This run uses the ASAP7 PDK with modified .lib files. The gates' delay, capacitance and power values were changed, so the results differ from those of the original ASAP7. The other PDK files (.lef, .gds, wire RC) are unchanged.

==> src/rtl/pc_fetch_unit.sv <==
// Instruction-fetch front end: PC, single-outstanding imem read, decode handshake.
// Optional delivered-instruction counter enabled by define PC_FETCH_CNT_EN.
module pc_fetch_unit #(
   parameter logic [31:0] RESET_PC = 32'h0000_0000
) (
   input  logic        i_clk,
   input  logic        i_rst_n,
   input  logic        i_stall,
   input  logic        i_redirect,
   input  logic [31:0] i_redirect_pc,
   output logic        o_imem_req,
   output logic [31:0] o_imem_addr,
   input  logic        i_imem_gnt,
   input  logic        i_imem_rvalid,
   input  logic [31:0] i_imem_rdata,
   output logic        o_instr_valid,
   output logic [31:0] o_instr,
   output logic [31:0] o_instr_pc,
   input  logic        i_instr_ready,
   output logic        o_misaligned
`ifdef PC_FETCH_CNT_EN
   ,
   output logic [31:0] o_fetch_cnt
`endif
);

   typedef enum logic [1:0] {
      S_IDLE,
      S_REQ,
      S_WAIT,
      S_HOLD
   } state_e;

   state_e      state_q, state_d;
   logic [31:0] pc_q, pc_d;
   logic [31:0] addr_q, addr_d;
   logic        kill_q, kill_d;
   logic [31:0] instr_q, instr_d;
   logic [31:0] ipc_q, ipc_d;
   logic        mis_q, mis_d;

   logic        redir_ok;
   logic        redir_bad;
   logic        gnt_ok;
   logic        rv_ok;
   logic        hs;
   logic [31:0] pc_inc;

   assign redir_ok  = i_redirect & (i_redirect_pc[1:0] == 2'b00);
   assign redir_bad = i_redirect & (i_redirect_pc[1:0] != 2'b00);
   assign gnt_ok    = (state_q == S_REQ) & i_imem_gnt;
   assign rv_ok     = (state_q == S_WAIT) & i_imem_rvalid;
   assign hs        = (state_q == S_HOLD) & i_instr_ready;
   assign pc_inc    = pc_q + 32'd4;

   // State register
   always_ff @(posedge i_clk or negedge i_rst_n) begin
      if (!i_rst_n) begin
         state_q <= S_IDLE;
      end else begin
         state_q <= state_d;
      end
   end

   // Next-state decode; a granted request always runs to WAIT
   always_comb begin
      state_d = state_q;
      unique case (state_q)
         S_IDLE: begin
            if (!i_stall) state_d = S_REQ;
         end
         S_REQ: begin
            if (i_imem_gnt) begin
               state_d = S_WAIT;
            end else if (redir_ok && i_stall) begin
               state_d = S_IDLE;
            end
         end
         S_WAIT: begin
            if (i_imem_rvalid) begin
               state_d = (kill_q || redir_ok) ? S_IDLE : S_HOLD;
            end
         end
         S_HOLD: begin
            if (redir_ok) begin
               state_d = S_IDLE;
            end else if (i_instr_ready) begin
               state_d = i_stall ? S_IDLE : S_REQ;
            end
         end
         default: state_d = S_IDLE;
      endcase
   end

   // Datapath next values: PC, captured address, kill flag, fetched word
   always_comb begin
      pc_d    = pc_q;
      addr_d  = addr_q;
      kill_d  = kill_q;
      instr_d = instr_q;
      ipc_d   = ipc_q;
      mis_d   = redir_bad;
      if (redir_ok) begin
         pc_d = i_redirect_pc;
      end else if (gnt_ok) begin
         pc_d = pc_inc;
      end
      if (gnt_ok) begin
         addr_d = pc_q;
         kill_d = redir_ok;
      end
      if (state_q == S_WAIT) begin
         if (i_imem_rvalid) begin
            kill_d = 1'b0;
         end else if (redir_ok) begin
            kill_d = 1'b1;
         end
      end
      if (rv_ok && !kill_q && !redir_ok) begin
         instr_d = i_imem_rdata;
         ipc_d   = addr_q;
      end
   end

   // Datapath registers
   always_ff @(posedge i_clk or negedge i_rst_n) begin
      if (!i_rst_n) begin
         pc_q    <= RESET_PC;
         addr_q  <= 32'h0;
         kill_q  <= 1'b0;
         instr_q <= 32'h0;
         ipc_q   <= 32'h0;
         mis_q   <= 1'b0;
      end else begin
         pc_q    <= pc_d;
         addr_q  <= addr_d;
         kill_q  <= kill_d;
         instr_q <= instr_d;
         ipc_q   <= ipc_d;
         mis_q   <= mis_d;
      end
   end

   // Outputs decoded from registered state only
   always_comb begin
      o_imem_req    = (state_q == S_REQ);
      o_instr_valid = (state_q == S_HOLD);
   end

   assign o_imem_addr  = pc_q;
   assign o_instr      = instr_q;
   assign o_instr_pc   = ipc_q;
   assign o_misaligned = mis_q;

`ifdef PC_FETCH_CNT_EN
   logic [31:0] cnt_q, cnt_d;

   assign cnt_d = hs ? cnt_q + 32'd1 : cnt_q;

   // Delivered-instruction counter, wraps naturally
   always_ff @(posedge i_clk or negedge i_rst_n) begin
      if (!i_rst_n) begin
         cnt_q <= 32'h0;
      end else begin
         cnt_q <= cnt_d;
      end
   end

   assign o_fetch_cnt = cnt_q;
`else
   logic unused_hs;
   assign unused_hs = hs;
`endif

endmodule

==> config.mk <==
export PLATFORM = asap7
export DESIGN_NAME = pc_fetch_unit
export DESIGN_NICKNAME = d
export VERILOG_FILES = /design/src/rtl/pc_fetch_unit.sv
export SDC_FILE = /design/constraint.sdc
export NUM_CORES = 1
export LEC_CHECK = 0
export ABC_AREA = 0
export BUFFER_PORTS_ARGS = -buffer_cell BUFx4_ASAP7_75t_R
export CAP_MARGIN = 5
export CORE_MARGIN = 2
export CORE_UTILIZATION = 40
export CORNER = WC
export CTS_BUF_LIST = BUFx16f_ASAP7_75t_R
export DETAILED_ROUTE_END_ITERATION = 6
export GPL_ROUTABILITY_DRIVEN = 0
export PLACE_DENSITY_LB_ADDON = 0.08
export SLEW_MARGIN = 20
export SYNTH_ARGS = -nofsm -noshare
export SYNTH_HDL_FRONTEND = slang
export SYNTH_SLANG_ARGS = --single-unit
export WC_NLDM_LIB_FILES = /design/modified/asap7sc7p5t_AO_RVT_SS_nldm_211120.lib /design/modified/asap7sc7p5t_INVBUF_RVT_SS_nldm_220122.lib /design/modified/asap7sc7p5t_OA_RVT_SS_nldm_211120.lib /design/modified/asap7sc7p5t_SIMPLE_RVT_SS_nldm_211120.lib /design/modified/asap7sc7p5t_SEQ_RVT_SS_nldm_220123.lib
==> constraint.sdc <==
# times in ps, capacitances in fF
create_clock -name i_clk -period 573 [get_ports i_clk]
set_input_delay 28.65 -clock i_clk [delete_from_list [all_inputs] [get_ports i_clk]]
set_output_delay 28.65 -clock i_clk [all_outputs]
set_load 1 [all_outputs]
==> asap7_excerpts/config.mk <==
# From asap7/config.mk (excerpt)
# The design's config.mk overrides what is set with ?=.
export DONT_USE_CELLS          = *x1p*_ASAP7* *xp*_ASAP7*
export DONT_USE_CELLS          += SDF* ICG*
export PLACE_DENSITY ?= 0.60
export MIN_ROUTING_LAYER       ?= M2
export MIN_CLK_ROUTING_LAYER   ?= M4
export MAX_ROUTING_LAYER       ?= M7
==> asap7_excerpts/tech.lef <==
# From asap7/lef/asap7_tech_1x_201209.lef (excerpt)
LAYER M1
  TYPE ROUTING ;
  DIRECTION VERTICAL ;
  PITCH 0.036 ;
  WIDTH 0.018 ;
END M1
LAYER M2
  TYPE ROUTING ;
  DIRECTION HORIZONTAL ;
  WIDTH 0.018 ;
  PITCH 0.045 0.036 ;
END M2
LAYER M3
  TYPE ROUTING ;
  DIRECTION VERTICAL ;
  PITCH 0.036 ;
  WIDTH 0.018 ;
END M3
LAYER M4
  TYPE ROUTING ;
  DIRECTION HORIZONTAL ;
  PITCH 0.048 ;
  WIDTH 0.024 ;
END M4
LAYER M5
  TYPE ROUTING ;
  DIRECTION VERTICAL ;
  PITCH 0.048 ;
  WIDTH 0.024 ;
END M5
LAYER M6
  TYPE ROUTING ;
  DIRECTION HORIZONTAL ;
  PITCH 0.064 ;
  WIDTH 0.032 ;
END M6
LAYER M7
  TYPE ROUTING ;
  DIRECTION VERTICAL ;
  PITCH 0.064 ;
  WIDTH 0.032 ;
  TYPE ROUTING ;
  DIRECTION VERTICAL ;
END M7
# From asap7/lef/asap7sc7p5t_28_R_1x_220121a.lef (excerpt)
SITE asap7sc7p5t
  CLASS CORE ;
  SIZE 0.054 BY 0.270 ;
END asap7sc7p5t
==> asap7_excerpts/setRC.tcl <==
# From asap7/setRC.tcl (excerpt)
# kohm/um and fF/um, for estimates until the routed wires are extracted.
set_layer_rc -layer M2 -resistance 4.62311E-02 -capacitance 1.84542E-01
set_layer_rc -layer M3 -resistance 3.63251E-02 -capacitance 1.53955E-01
set_layer_rc -layer M4 -resistance 2.03083E-02 -capacitance 1.89434E-01
set_layer_rc -layer M5 -resistance 1.93005E-02 -capacitance 1.71593E-01
set_layer_rc -layer M6 -resistance 1.18619E-02 -capacitance 1.76146E-01
set_layer_rc -layer M7 -resistance 1.25311E-02 -capacitance 1.47030E-01
set_wire_rc -signal -resistance 3.23151E-02 -capacitance 1.73323E-01
set_wire_rc -clock -resistance 5.13971E-02 -capacitance 1.44549E-01
==> asap7_excerpts/modified/cells.lib <==
/* Modified .lib (not the original ASAP7 values) */
/* An excerpt, not the whole library; the values are the modified ones that the flow read. Cells:
   for some kinds of gate, the type with the most total area after synthesis of the first run. It
   also covers part of the worst setup path after layout of the first run. Delay tables are given
   for some arcs of that path, cut to the rows and columns near its slews and loads. Where several
   tables fit an arc's edges, the slowest sets its delay; tables that set no delay on this path are
   left out. Further tables are examples, with their first few index points only. All files have the
   units and conditions of the first. Other cells, attributes and tables are omitted. */
/* /design/modified/asap7sc7p5t_AO_RVT_SS_nldm_211120.lib (modified) */
library (asap7sc7p5t_AO_RVT_SS_nldm_211120) {
  delay_model : table_lookup;
  capacitive_load_unit (1,ff);
  leakage_power_unit : "1pW";
  time_unit : "1ps";
  voltage_unit : "1V";
  nom_voltage : 0.63;
  lu_table_template (delay_template_7x7_x1) {
    variable_1 : input_net_transition;
    variable_2 : total_output_net_capacitance;
  }
  cell (AO21x1_ASAP7_75t_R) {
    area : 0.08748;
    leakage_power () {
      value : 861.608;
    }
    pin (Y) {
      direction : output;
      function : "(A1 * A2) + (B)";
    }
    pin (A1) {
      direction : input;
      capacitance : 0.452765;
    }
    pin (A2) {
      direction : input;
      capacitance : 0.464862;
    }
    pin (B) {
      direction : input;
      capacitance : 0.465644;
    }
  }
  cell (AO21x2_ASAP7_75t_R) {
    area : 0.10206;
    pin (Y) {
      direction : output;
      function : "(A1 * A2) + (B)";
      timing () {
        related_pin : "B";
        timing_sense : positive_unate;
        timing_type : combinational;
        when : "(!A1 * A2)";
        cell_rise (delay_template_7x7_x1) {
          index_1 ("5, 10, 20, 40");
          index_2 ("1.44, 2.88, 5.76");
          values ( \
            "20.8603, 25.7304, 34.7163", \
            "22.6064, 27.4373, 36.4103", \
            "26.0161, 30.8718, 39.9008", \
            "32.2594, 37.1336, 46.1546" \
          );
        }
      }
    }
    pin (A1) {
      direction : input;
      capacitance : 0.453159;
    }
    pin (A2) {
      direction : input;
      capacitance : 0.466124;
    }
    pin (B) {
      direction : input;
      capacitance : 0.466653;
    }
  }
}
/* /design/modified/asap7sc7p5t_INVBUF_RVT_SS_nldm_220122.lib (modified) */
library (asap7sc7p5t_INVBUF_RVT_SS_nldm_211120) {
  lu_table_template (delay_template_7x7_x1) {
    variable_1 : input_net_transition;
    variable_2 : total_output_net_capacitance;
  }
  cell (BUFx6f_ASAP7_75t_R) {
    area : 0.1458;
    leakage_power () {
      value : 5601.13;
    }
    pin (Y) {
      direction : output;
      function : "A";
      timing () {
        related_pin : "A";
        timing_sense : positive_unate;
        timing_type : combinational;
        cell_rise (delay_template_7x7_x1) {
          index_1 ("80, 160, 320");
          index_2 ("5.76, 11.52, 23.04");
          values ( \
            "50.479, 58.0202, 72.0383", \
            "65.2282, 72.998, 87.0606", \
            "85.0984, 93.4584, 107.693" \
          );
        }
      }
    }
    pin (A) {
      direction : input;
      capacitance : 1.08566;
    }
  }
  cell (INVx1_ASAP7_75t_R) {
    area : 0.04374;
    leakage_power () {
      value : 636.442;
    }
    pin (Y) {
      direction : output;
      function : "!A";
    }
    pin (A) {
      direction : input;
      capacitance : 0.486163;
    }
  }
  cell (INVx4_ASAP7_75t_R) {
    area : 0.08748;
    pin (Y) {
      direction : output;
      function : "!A";
      timing () {
        related_pin : "A";
        timing_sense : negative_unate;
        timing_type : combinational;
        cell_rise (delay_template_7x7_x1) {
          index_1 ("80, 160");
          index_2 ("2.88, 5.76, 11.52, 23.04");
          values ( \
            "18.7592, 25.8671, 36.4315, 51.8858", \
            "24.5286, 34.2112, 48.9902, 70.6771" \
          );
        }
      }
    }
    pin (A) {
      direction : input;
      capacitance : 1.82359;
    }
  }
}
/* /design/modified/asap7sc7p5t_OA_RVT_SS_nldm_211120.lib (modified) */
library (asap7sc7p5t_OA_RVT_SS_nldm_211120) {
  lu_table_template (delay_template_7x7_x1) {
    variable_1 : input_net_transition;
    variable_2 : total_output_net_capacitance;
  }
  power_lut_template (power_template_7x7_x1) {
    variable_1 : input_transition_time;
    variable_2 : total_output_net_capacitance;
  }
  cell (OA21x2_ASAP7_75t_R) {
    area : 0.10206;
    leakage_power () {
      value : 1447.49;
    }
    pin (Y) {
      direction : output;
      function : "(A1 * B) + (A2 * B)";
      timing () {
        related_pin : "A1";
        timing_sense : positive_unate;
        timing_type : combinational;
        cell_rise (delay_template_7x7_x1) {
          index_1 ("5, 10");
          index_2 ("1.44, 2.88");
          values ( \
            "32.3111, 38.5195", \
            "33.9494, 40.1663" \
          );
        }
      }
      internal_power () {
        related_pin : "B";
        when : "(!A1 * A2)";
        rise_power (power_template_7x7_x1) {
          index_1 ("5, 10");
          index_2 ("1.44, 2.88");
          values ( \
            "0.169314, 0.176752", \
            "0.166945, 0.174121" \
          );
        }
      }
    }
    pin (A1) {
      direction : input;
      capacitance : 0.518135;
    }
    pin (A2) {
      direction : input;
      capacitance : 0.548353;
    }
    pin (B) {
      direction : input;
      capacitance : 0.536924;
    }
  }
}
/* /design/modified/asap7sc7p5t_SIMPLE_RVT_SS_nldm_211120.lib (modified) */
library (asap7sc7p5t_SIMPLE_RVT_SS_nldm_211120) {
  lu_table_template (delay_template_7x7_x1) {
    variable_1 : input_net_transition;
    variable_2 : total_output_net_capacitance;
  }
  power_lut_template (power_template_7x7_x1) {
    variable_1 : input_transition_time;
    variable_2 : total_output_net_capacitance;
  }
  cell (AND2x2_ASAP7_75t_R) {
    area : 0.08748;
    leakage_power () {
      value : 1626.09;
    }
    pin (Y) {
      direction : output;
      function : "(A * B)";
    }
    pin (A) {
      direction : input;
      capacitance : 0.411696;
    }
    pin (B) {
      direction : input;
      capacitance : 0.451157;
    }
  }
  cell (AND3x1_ASAP7_75t_R) {
    area : 0.08748;
    pin (Y) {
      direction : output;
      function : "(A * B * C)";
      timing () {
        related_pin : "B";
        timing_sense : positive_unate;
        timing_type : combinational;
        cell_rise (delay_template_7x7_x1) {
          index_1 ("10, 20");
          index_2 ("11.52, 23.04");
          values ( \
            "97.4173, 164.424", \
            "99.6232, 166.64" \
          );
        }
      }
    }
    pin (A) {
      direction : input;
      capacitance : 0.504775;
    }
    pin (B) {
      direction : input;
      capacitance : 0.470242;
    }
    pin (C) {
      direction : input;
      capacitance : 0.469516;
    }
  }
  cell (NAND2x1_ASAP7_75t_R) {
    area : 0.08748;
    leakage_power () {
      value : 734.328;
    }
    pin (Y) {
      direction : output;
      function : "(!A) + (!B)";
      timing () {
        related_pin : "A";
        timing_sense : negative_unate;
        timing_type : combinational;
        cell_rise (delay_template_7x7_x1) {
          index_1 ("5, 10, 20");
          index_2 ("0.72, 1.44, 2.88");
          values ( \
            "12.9827, 17.0994, 25.1592", \
            "14.4088, 18.5608, 26.6541", \
            "17.4771, 21.6039, 29.6974" \
          );
        }
      }
      internal_power () {
        related_pin : "B";
        rise_power (power_template_7x7_x1) {
          index_1 ("5, 10, 20");
          index_2 ("0.72, 1.44, 2.88");
          values ( \
            "0.281798, 0.290612, 0.297024", \
            "0.270224, 0.281261, 0.288905", \
            "0.261237, 0.267191, 0.278334" \
          );
        }
      }
    }
    pin (A) {
      direction : input;
      capacitance : 0.73067;
    }
    pin (B) {
      direction : input;
      capacitance : 0.730311;
    }
  }
  cell (NOR2x1_ASAP7_75t_R) {
    area : 0.08748;
    leakage_power () {
      value : 676.265;
    }
    pin (Y) {
      direction : output;
      function : "(!A * !B)";
      timing () {
        related_pin : "A";
        timing_sense : negative_unate;
        timing_type : combinational;
        cell_rise (delay_template_7x7_x1) {
          index_1 ("5, 10, 20");
          index_2 ("0.72, 1.44");
          values ( \
            "14.0841, 18.7807", \
            "15.7326, 20.464", \
            "18.5862, 23.353" \
          );
        }
      }
    }
    pin (A) {
      direction : input;
      capacitance : 0.658143;
    }
    pin (B) {
      direction : input;
      capacitance : 0.668958;
    }
  }
  cell (OR4x1_ASAP7_75t_R) {
    area : 0.10206;
    leakage_power () {
      value : 1001.96;
    }
    pin (Y) {
      direction : output;
      function : "(A) + (B) + (C) + (D)";
      timing () {
        related_pin : "A";
        timing_sense : positive_unate;
        timing_type : combinational;
        cell_rise (delay_template_7x7_x1) {
          index_1 ("5, 10");
          index_2 ("0.72, 1.44, 2.88");
          values ( \
            "12.5666, 15.7477, 21.842", \
            "13.7882, 16.9699, 23.0974" \
          );
        }
      }
    }
    pin (A) {
      direction : input;
      capacitance : 0.45427;
    }
    pin (B) {
      direction : input;
      capacitance : 0.418102;
    }
    pin (C) {
      direction : input;
      capacitance : 0.414799;
    }
    pin (D) {
      direction : input;
      capacitance : 0.430456;
    }
  }
  cell (TIEHIx1_ASAP7_75t_R) {
    area : 0.04374;
    leakage_power () {
      value : 0.722253;
    }
    pin (H) {
      direction : output;
      function : "1";
    }
  }
  cell (XNOR2x2_ASAP7_75t_R) {
    area : 0.16038;
    leakage_power () {
      value : 2164.77;
    }
    pin (Y) {
      direction : output;
      function : "(A * B) + (!A * !B)";
      timing () {
        related_pin : "A";
        timing_sense : positive_unate;
        timing_type : combinational;
        when : "B";
        cell_rise (delay_template_7x7_x1) {
          index_1 ("5, 10");
          index_2 ("1.44, 2.88, 5.76");
          values ( \
            "27.0698, 32.0655, 40.6972", \
            "28.1932, 33.1907, 41.8233" \
          );
        }
      }
    }
    pin (A) {
      direction : input;
      capacitance : 0.649578;
    }
    pin (B) {
      direction : input;
      capacitance : 0.61833;
    }
  }
}
/* /design/modified/asap7sc7p5t_SEQ_RVT_SS_nldm_220123.lib (modified) */
library (asap7sc7p5t_SEQ_RVT_SS_nldm_220123) {
  lu_table_template (delay_template_7x7) {
    variable_1 : input_net_transition;
    variable_2 : total_output_net_capacitance;
  }
  power_lut_template (passive_power_template_7x1) {
    variable_1 : input_transition_time;
  }
  cell (DFFASRHQNx1_ASAP7_75t_R) {
    area : 0.37908;
    leakage_power () {
      value : 2362.59;
    }
    pin (QN) {
      direction : output;
      function : "IQN";
      timing () {
        related_pin : "CLK";
        timing_sense : non_unate;
        timing_type : rising_edge;
        cell_fall (delay_template_7x7) {
          index_1 ("10, 20");
          index_2 ("2.88, 5.76, 11.52, 23.04");
          values ( \
            "87.7725, 104.817, 131.96, 180.176", \
            "90.8294, 107.882, 135.008, 183.278" \
          );
        }
      }
    }
    pin (CLK) {
      direction : input;
      capacitance : 0.299448;
      internal_power () {
        when : "(!D * !RESETN * !SETN * !QN)";
        rise_power (passive_power_template_7x1) {
          index_1 ("5, 10");
          values ( \
            "0.246231, 0.244407" \
          );
        }
      }
    }
    pin (D) {
      direction : input;
      capacitance : 0.36419;
    }
    pin (RESETN) {
      direction : input;
      capacitance : 0.485777;
    }
    pin (SETN) {
      direction : input;
      capacitance : 0.708223;
    }
    ff (IQN,IQNN) {
      clear : "!SETN";
      clocked_on : "CLK";
      next_state : "!D";
      preset : "!RESETN";
    }
  }
}
Results with the modified .lib:
Use of the excerpt's cells after synthesis of the first run

Cells by type:

| cell type        | count | area of all instances (µm²) |
|---|---|---|
| DFFASRHQNx1      | 126   | 47.764 |
| OA21x2           | 65    | 6.634 |
| NAND2x1          | 65    | 5.686 |
| AND2x2           | 49    | 4.287 |
| INVx1            | 97    | 4.243 |
| AO21x1           | 36    | 3.149 |
| OR4x1            | 21    | 2.143 |
| AO21x2           | 20    | 2.041 |
| XNOR2x2          | 11    | 1.764 |
| BUFx6f           | 9     | 1.312 |
| AND3x1           | 6     | 0.525 |
| NOR2x1           | 6     | 0.525 |
| INVx4            | 1     | 0.087 |
| TIEHIx1          | 1     | 0.044 |
| other types (22) | 95    | 10.323 |
| all cells        | 608   | 90.527 |

Slew, load and delay along the final worst setup path of the first run

With extracted wires. A load is pins plus wire; the timer also models wire resistance, so a delay can differ from the table's value at that load.

Kind: reg-to-reg
Launch clock arrival: 89.1 ps

Arcs:

| cell type   | timing arc | edge in and out | input wire delay (ps) | slew at the input (ps) | load capacitance (fF) | cell delay (ps) |
|---|---|---|---|---|---|---|
| DFFASRHQNx1 | CLK->QN    | rise->fall      | 0.0                   | 15.6                   | 7.12                  | 112.7 |
| INVx4       | A->Y       | fall->rise      | 0.2                   | 85.1                   | 6.57                  | 27.6 |
| AND3x4      | A->Y       | rise->rise      | 0.9                   | 35.0                   | 2.40                  | 40.3 |
| AND3x1      | B->Y       | rise->rise      | 0.1                   | 18.5                   | 13.13                 | 107.5 |
| BUFx6f      | A->Y       | rise->rise      | 1.9                   | 184.4                  | 19.72                 | 84.2 |
| AND2x2      | B->Y       | rise->rise      | 5.8                   | 67.6                   | 0.57                  | 38.3 |
| AO21x2      | B->Y       | rise->rise      | 0.0                   | 13.0                   | 0.44                  | 20.2 |

Data arrival time: 529.0 ps
Data required time: 631.2 ps
Path slack: 102.3 ps

Results with the modified .lib:
==> results.cfg, run 1 <==
[clock_tree]
clk_pin_slew_ps = 16
cts_resized = 0
cts_made_buffers = 17
cts_root_buf = BUFx16f
insertion_delay_ps = 89
clock_sinks = 126
cts_tree = built
htree_levels = 4
cts_setup_buffers = 0
clockBufferDepth = 2

[synth]
synth_top_area_cell = DFFASRHQNx1
ys_types = 36
yosys.area_share.simple = 0.186
synth_seq_area_share = 0.528
synth_comb_area_leader = simple AND/OR/NAND/NOR gates
synth_compound_area_frac = 0.175
yosys_most_used_dff = DFFASRHQNx1
ys_async_sr_fraction = 1.00
synth_warnings = 1
synth_most_common_cell = DFFASRHQNx1
synth_xor_area_frac = 0.0214
synth_area_leaders = DFFASRHQNx1 53%, OA21x2 7.3%, NAND2x1 6.3%, AND2x2 4.7%, INVx1 4.7%
synth_area_sq_um = 90.5
yosysTopAreaCellShare = 0.528
synthTopCellsByCount = 126 x DFFASRHQNx1, 97 x INVx1, 65 x NAND2x1, 65 x OA21x2, 49 x AND2x2
synth.ff_latch_count = 126
netlist_instances = 608
syn_area_per_cell_sq_um = 0.149
synthAdderAreaFrac = 0

[finish]
layout-drive-gt1-share = 0.423
diodes = 0
design_area_sq_um = 122
final_util = 0.550
final_nets = 988
area_growth_pct = 35.0

[global_routing]
grt_pass1_wl_microns = 3360
track_usage = 0.0725
grt_pass1_vias = 5987
grt_start_max_net_pins = 82
grt.overflow.total = 0

[outcome]
outcome = finished clean

[place]
hpwl_microns = 1670
place_area_sq_um = 114
numPortBuffers = 165

[timing]
slew_viol_final = 0
final.min_clock_period_ps = 471
slew_headroom = 0.298
worst_clock_skew_ps = 7.36
hold_violations = 0
fin_setup_tns_ps = 0
fmax_mhz = 2120
final-setup-viol-count = 0
rsz0062_at_grt = no
worst_pin_slew_ps = 224
timing.final.crit_share = 0.822

[setup_path]
critPathLaunchType = flip-flop
r2r-start = state_q[1]
cp-end-kind = flip-flop
crit_buf_inv = 2
crit_family = simple AND/OR/NAND/NOR gates
critPathMaxStageDelay_ps = 113
cp_max_fo = 32
required_ps = 631
critical_path.startpoint = state_q[1]
cp_cell_sequence = INVx4 > AND3x4 > AND3x1 > BUFx6f > AND2x2 > AO21x2
path_class = reg -> reg
worst_path_max_delay_cell = DFFASRHQNx1
critPathArrivalTime_ps = 529

[worst_hold_path]
hold_class = in -> reg
hp-start = i_imem_rdata[23]

[floorplan]
die_area_sq_um = 363
io_pins = 170
core-area_sq_um = 222
die_y_microns = 19.0
rows = 55
initial_utilization = 0.408
die-width_microns = 19.0

[drt]
drc = 0
vias_per_cell = 6.27
drt_iter0_markers = 110
wl_microns = 2190
vias = 6516
wl_per_cell_microns = 2.10
ant_nets = 0
firstDrtPassIters = 3

[power]
internal-power_w = 0.00104
netSwitchingFraction = 0.207
p_sw_w = 0.000271
p_leak_nw = 997
vdd.ir_drop.worst_v = 0.00382
clkPwrFrac = 0.279
comb_power_share = 0.399
seqPwrFrac = 0.323
power_density_nw_per_um2 = 10700

[flow_run]
cap_viol_max_count = 0
[metal layers]
metal  share of wire  routed length [microns]  track usage
M5             0.040                       88       0.0213
M2              0.42                      914        0.176
M6                 0                        0            0
M4             0.097                      212       0.0291
M3              0.44                      973        0.132
M7                 0                        0            0
[through the flow]
| step | hold slack, ps | power (W) | setup WS [ps] | std cells |
|---|---|---|---|---|
| after global routing | 2.38 | 0.00135 | 84.3 | 1040 |
| after floorplan | 5.20 | 0.000749 | 226 | 736 |
| after global placement | 73.0 | 0.000943 | 119 | 987 |
| final | 5.69 | 0.00131 | 102 | 1040 |
| after CTS | 2.84 | 0.00132 | 102 | 1036 |
| after detailed placement | 73.1 | 0.000948 | 113 | 987 |
[placed cells by master (no fill, tap or decap), types with 5 or more instances in the layout]
cell / synthesis / routed
OAI21x1: 8 / 8
INVx1: 97 / 102
OA21x2: 65 / 65
AO21x1: 36 / 36
XNOR2x2: 11 / 11
OR2x2: 8 / 8
NOR2x1: 6 / 6
AND2x2: 49 / 49
OA211x2: 5 / 5
INVx3: 0 / 5
BUFx3: 4 / 10
BUFx16f: 0 / 19
AO21x2: 20 / 20
OR4x1: 21 / 21
AND3x1: 6 / 6
DFFASRHQNx1: 126 / 126
TIEHIx1: 1 / 126
OR3x1: 18 / 18
BUFx2: 17 / 19
NAND2x1: 65 / 65
OR5x1: 5 / 5
BUFx4: 0 / 165
[power by group through the flow]
stage | logic [W] | clock network, W | registers, W
after floorplan | 0.000330 | 0 | 0.000418
after global placement | 0.000517 | 0 | 0.000426
after detailed placement | 0.000521 | 0 | 0.000427
after CTS | 0.000526 | 0.000369 | 0.000423
after global routing | 0.000545 | 0.000377 | 0.000428
final | 0.000522 | 0.000365 | 0.000422
[logic make-up (layout without fill, tap and decap cells)]
group	Yosys count	count (layout)
AOI/OAI and AO/OA	150	150
and+or+nand+nor	183	183
buffers and inverters	135	329
DFF	126	126
xor gates and xnor gates	12	12
other	2	130
[worst paths after layout]
check	to	slack, ps	depth (start not counted)
min in group asynchronous	addr_q[4]	13	3
max in group asynchronous	o_instr_pc[27]	458	4
max	o_instr[0]	102	6
min reg2reg	o_imem_addr[29]	72	1
max reg2reg	o_instr[0]	102	6
min	o_instr[23]	6	3
[cell type report]
type	count	area [sq um]
Clock buffer	17	5.45
Clock inverter	15	0.933
Fill cell	1210	99.9
Inverter	98	4.33
Multi-Input combinational cell	345	34.6
Sequential cell	126	47.8
Tap cell	110	3.21
Tie cell	130	5.69
Timing Repair Buffer	199	20.2
[flip-flops by register name, summed over array words and instances (netlist names)]
name and flops:
addr_q 30, kill_q 1, o_imem_addr 30, o_instr 32, o_instr_pc 30, o_misaligned 1, state_q 2
[what timing repair did]
item,CTS,global route
endpoints found under the setup margin,0,0
hold buffers,17,2
hold endpoints to repair,16,11
[worst min-delay path: cells and delay by family]
kind / cells / cell delay (ps)
compound gates: 1 / 23
buf+inv: 1 / 37
simple gates: 1 / 23
No activity file was read; power rests on OpenSTA's default activity.
==> inputs of run 2 (changes only) <==
==> constraint.sdc (replaced) <==
# times in ps, capacitances in fF
create_clock -name i_clk -period 470 [get_ports i_clk]
set_input_delay 23.5 -clock i_clk [delete_from_list [all_inputs] [get_ports i_clk]]
set_output_delay 23.5 -clock i_clk [all_outputs]
set_load 1 [all_outputs]
Results with the modified .lib:
==> run 2 against run 1 <==
Effect of this change:
- sequential power grew 22%
- largest power group unchanged
- critical endpoint is now addr_q[27]
- first-iteration DRC count is 10% higher
- non-clock buffer count rose by 5
- fmax grew 20%
- clock power is 27% higher
- setup slack got worse by 24 ps
- total power up 23%
- final area rose by 0.44%
- via count fell by 0.74%
- register-to-register slack worse by 24 ps
==> results.cfg, run 2 (synthesis results as in run 1) <==
[outcome]
outcome = finished clean

[power]
p_leak_nw = 1000
vdd.ir_drop.worst_v = 0.00451
power_density_nw_per_um2 = 13200

[clock_tree]
clk_pin_slew_ps = 16
cts_root_buf = BUFx16f
cts_made_buffers = 17
clockBufferDepth = 2
insertion_delay_ps = 91
htree_levels = 4
cts_tree = built
cts_setup_buffers = 0
clock_sinks = 126

[drt]
vias = 6468
wl_m4_microns = 219
wl_microns = 2150
wl_m2_microns = 883
vias_per_cell = 6.19
wl_per_cell_microns = 2.06
drt_iter0_markers = 121
ant_nets = 0
route.m3.wl_microns = 979
firstDrtPassIters = 4
drc = 0

[timing]
rsz0062_at_grt = no
fmax_mhz = 2550
final-setup-viol-count = 0
worst_clock_skew_ps = 9.11
slew_viol_final = 0
final.min_clock_period_ps = 391
worst_pin_slew_ps = 186
slew_headroom = 0.419
fin_setup_tns_ps = 0
hold_slack_ps = 1.18
hold_violations = 0
timing.final.crit_share = 0.833

[global_routing]
track_usage = 0.0713
grt.overflow.total = 0
grt_pass1_vias = 5984
grt_pass1_wl_microns = 3330
grt_start_max_net_pins = 70

[finish]
final_util = 0.552
largest_reg_flops = 32
final_cells = 1045
area_growth_pct = 35.6
diodes = 0
design_area_sq_um = 123
layout-drive-gt1-share = 0.426
final_common_cell = BUFx4
final_nets = 993
final_cell_mix = 165 x BUFx4, 126 x DFFASRHQNx1, 126 x TIEHIx1

[floorplan]
core-area_sq_um = 222
rows = 55
initial_utilization = 0.408
die-width_microns = 19.0
io_pins = 170
die_y_microns = 19.0
die_area_sq_um = 363

[setup_path]
cp_cell_sequence = INVx4 > OR3x1 > BUFx3 > OA21x2
critPathArrivalTime_ps = 450
worst_path_max_delay_cell = BUFx3
cp_max_fo = 25
critPathLaunchType = flip-flop
required_ps = 529
path_class = reg -> reg
cp-end-kind = flip-flop
critPathMaxStageDelay_ps = 103

[place]
place_area_sq_um = 114
hpwl_microns = 1670
numPortBuffers = 165
dp_cells = 988

[flow_run]
cap_viol_max_count = 0

[worst_hold_path]
hold_class = in -> reg
-- run 2: area by class of cell --
type | instances | area, sq um
Fill cell | 1191 | 99.4
Sequential cell | 126 | 47.8
Multi-Input combinational cell | 345 | 34.6
Timing Repair Buffer | 204 | 20.5
Clock buffer | 18 | 5.77
Tie cell | 130 | 5.69
Inverter | 98 | 4.33
Tap cell | 110 | 3.21
Clock inverter | 14 | 0.831
-- run 2: path summary, 6_finish.rpt --
| check | startpoint | to | slack [ps] | cells past startpoint |
|---|---|---|---|---|
| min in group asynchronous | i_rst_n | o_instr[12] | 23 | 4 |
| max in group asynchronous | i_rst_n | o_instr[25] | 298 | 6 |
| worst min register to register | o_imem_addr[29] | o_imem_addr[29] | 73 | 1 |
| worst max-delay path | state_q[1] | addr_q[27] | 79 | 4 |
| worst max register to register | state_q[1] | addr_q[27] | 79 | 4 |
| worst min-delay path | i_redirect_pc[27] | o_imem_addr[27] | 1 | 3 |
-- run 2: power breakdown --
group / leakage [nW] / internal (W) / total (W) / switching, W
registers: 183 / 0.000461 / 0.000513 / 0.0000517
clock network: 135 / 0.000366 / 0.000462 / 0.0000951
logic: 685 / 0.000456 / 0.000641 / 0.000184
total: 1000 / 0.00128 / 0.00162 / 0.000331
-- run 2: metal layers --
layer  vias to the layer above  global-route usage  share of wire
M1                        2452                   -              -
M7                           -                   0              0
M2                        3561               0.169           0.41
M6                           0                   0              0
M4                          90              0.0325           0.10
M5                           0              0.0184          0.033
M3                         365               0.131           0.45
-- run 2: timing repair --
action / in CTS / in global routing
hold endpoints to repair: 38 / 11
resized for setup: 0 / 0
hold buffers: 20 / 3
-- run 2: per-stage QoR --
| stage | worst slack (ps) | total power [W] |
|---|---|---|
| CTS | 81.4 | 0.00162 |
| detailed placement | 88.7 | 0.00116 |
| finish | 78.6 | 0.00162 |
| global route | 67.5 | 0.00166 |
| floorplan | 123 | 0.000912 |
| global placement | 93.9 | 0.00115 |
-- run 2: worst max-delay path: cells and delay by family (launching register included) --
family / cells / cell delay (ps)
AO/OA/AOI/OAI: 1 / 53
buffers and inverters: 2 / 124
flip-flops: 1 / 87
AND/OR/NAND/NOR: 1 / 92
==> inputs of run 3 (changes only) <==
--- a/config.mk
+++ b/config.mk
@@ -5,7 +5,7 @@
 export SDC_FILE = /design/constraint.sdc
 export NUM_CORES = 1
 export LEC_CHECK = 0
-export ABC_AREA = 0
+export ABC_AREA = 1
 export BUFFER_PORTS_ARGS = -buffer_cell BUFx4_ASAP7_75t_R
 export CAP_MARGIN = 5
 export CORE_MARGIN = 2
==> constraint.sdc (replaced) <==
# times in ps, capacitances in fF
create_clock -name i_clk -period 380 [get_ports i_clk]
set_input_delay 19 -clock i_clk [delete_from_list [all_inputs] [get_ports i_clk]]
set_output_delay 19 -clock i_clk [all_outputs]
set_load 1 [all_outputs]
Results with the modified .lib:
==> run 3 against run 2 <==
Effect of this change:
- combinational power is 44% higher
- sequential cell count stayed put
- critical path depth is 2 higher
- global-route usage is 0.076 points higher
- first-iteration DRC count is 8.3% higher
- total power is 31% higher
- largest cell class unchanged
==> results.cfg, run 3 <==
[power]
clkPwrFrac = 0.260
p_sw_w = 0.000494
p_leak_nw = 1030
netSwitchingFraction = 0.234
vdd.ir_drop.worst_v = 0.00693
seqPwrFrac = 0.305
total_power_w = 0.00211
power_density_nw_per_um2 = 15900
comb_power_share = 0.435
internal-power_w = 0.00162

[drt]
wl_microns = 2280
drt_iter0_markers = 131
vias = 6983
wl_m4_microns = 194
firstDrtPassIters = 2
wl_per_cell_microns = 1.94
wl_m2_microns = 984
route.m3.wl_microns = 1010
drc = 0
vias_per_cell = 5.94
ant_nets = 0

[clock_tree]
cts_made_buffers = 17
htree_levels = 4
cts_hold_repair.buffers = 67
cts_resized = 0
insertion_delay_ps = 89
clk_pin_slew_ps = 16
clock_sinks = 126
cts_tree = built
cts_root_buf = BUFx16f
clockBufferDepth = 2
cts_setup_buffers = 0

[timing]
worst_clock_skew_ps = 7.00
hold_violations = 0
final.min_clock_period_ps = 360
rsz0062_at_grt = no
slew_headroom = 0.366
worst_pin_slew_ps = 203
fmax_mhz = 2780
timing.final.crit_share = 0.948
slew_viol_final = 0
fin_setup_tns_ps = 0
final-setup-viol-count = 0

[setup_path]
critPathLaunchType = flip-flop
cp_cell_sequence = NOR2x2 > NAND2x1 > OR3x1 > BUFx6f > NAND2x1 > OA21x2
worst_path_max_delay_cell = DFFASRHQNx1
cp-end-kind = flip-flop
r2r_slack_ps = 20
required_ps = 438
path_common_cell = NAND2x1
cp_max_fo = 39
critPathArrivalTime_ps = 418
crit_family = simple AND/OR/NAND/NOR gates
crit_buf_inv = 1
crit_cells = 6
path_class = reg -> reg
r2r_cells = 6
critPathMaxStageDelay_ps = 101

[floorplan]
die-width_microns = 19.7
core-area_sq_um = 239
die_area_sq_um = 386
die_y_microns = 19.7
initial_utilization = 0.409
io_pins = 170
rows = 57

[global_routing]
grt_pass1_wl_microns = 3570
grt_pass1_vias = 6492
track_usage = 0.0721
grt_start_max_net_pins = 43
grt.overflow.total = 0

[synth]
synth_most_common_cell = DFFASRHQNx1
yosys_most_used_dff = DFFASRHQNx1
ys_types = 30
synth.ff_latch_count = 126
synth_top_area_cell = DFFASRHQNx1
synthTopCellsByCount = 126 x DFFASRHQNx1, 110 x INVx1, 102 x NOR2x1
yosysTopAreaCellShare = 0.487
syn_area_per_cell_sq_um = 0.143
synth_seq_area_share = 0.487
ys_async_sr_fraction = 1.00
synth_area_leaders = DFFASRHQNx1 49%, NOR2x1 9.1%, NAND2x1 7.7%, AO21x1 6.2%, INVx1 4.9%
netlist_instances = 687
synth_warnings = 1
synth_area_sq_um = 98.0

[worst_hold_path]
holdPathStages = 4
hold_class = in -> reg

[finish]
final_nets = 1119
diodes = 0
final_common_cell = BUFx4
largest_reg_flops = 32
area_growth_pct = 35.6
final_cell_mix = 165 x BUFx4, 126 x DFFASRHQNx1, 126 x TIEHIx1
layout-drive-gt1-share = 0.330
fillers = 1349

[place]
numPortBuffers = 165
hpwl_microns = 1750

[flow_run]
cap_viol_max_count = 0

[outcome]
outcome = finished clean
run 3: final cells by class:
| type | count | area (sq um) | area share |
|---|---|---|---|
| clock inverters | 15 | 0.948 | 0.00713 |
| tie cells | 130 | 5.69 | 0.0428 |
| inverters | 115 | 5.10 | 0.0384 |
| flip-flops and latches | 126 | 47.8 | 0.359 |
| multi-input cells | 409 | 41.0 | 0.309 |
| repair buffers | 249 | 23.6 | 0.177 |
| well taps | 114 | 3.32 | 0.0250 |
| clock buffers | 17 | 5.45 | 0.0410 |
run 3: path summary, 6_finish.rpt:
check                                        from               to
min in group asynchronous                 i_rst_n       addr_q[12]
worst max register to register         state_q[1]       o_instr[2]
worst max-delay path                   state_q[1]       o_instr[2]
max in group asynchronous                 i_rst_n    o_instr_pc[5]
worst min register to register     o_instr_pc[11]   o_instr_pc[11]
worst min-delay path            i_redirect_pc[30]  o_imem_addr[30]
run 3: tightest hold or removal path, stage by stage:
cell and delay, ps:
BUFx2 25, BUFx4 41, AOI22x1 16, NAND2x1 11
run 3: per-stage QoR:
| step | util | instances | cell area, sq um | worst slack [ps] | hold WS [ps] |
|---|---|---|---|---|---|
| after floorplan | - | 815 | 104 | 49.5 | -4.45 |
| after global placement | 0.508 | 1076 | 122 | 37.0 | 62.4 |
| after detailed placement | 0.508 | 1076 | 122 | 32.0 | 61.5 |
| after CTS | 0.555 | 1175 | 133 | 22.0 | 1.33 |
| after global routing | 0.555 | 1175 | 133 | 8.23 | 1.33 |
| final | 0.555 | 1175 | 133 | 19.9 | 4.56 |
run 3: logic make-up (layout without fill, tap and decap cells):
kind of cell | Yosys count | after routing | synth area share
AOI/OAI and AO/OA | 165 | 165 | 0.179
xor gates and xnor gates | 13 | 13 | 0.0213
other | 2 | 130 | 0.000893
and+or+nand+nor | 231 | 231 | 0.218
DFF | 126 | 126 | 0.487
buffers and inverters | 150 | 396 | 0.0930
run 3: power groups by stage:
stage / Combinational [W] / Sequential (W) / Clock, W
2_1_floorplan: 0.000564 / 0.000640 / 0
3_3_place_gp: 0.000912 / 0.000650 / 0
3_5_place_dp: 0.000915 / 0.000649 / 0
4_1_cts: 0.000932 / 0.000645 / 0.000555
5_1_grt: 0.000968 / 0.000652 / 0.000568
6_report: 0.000920 / 0.000643 / 0.000550
run 3: per-layer routing:
layer	track usage	part of all wire	vias to the layer above
M1	-	-	2736
M2	0.175	0.43	3820
M3	0.131	0.44	338
M4	0.0274	0.085	89
M5	0.0208	0.039	0
M6	0	0	0
M7	0	0	-
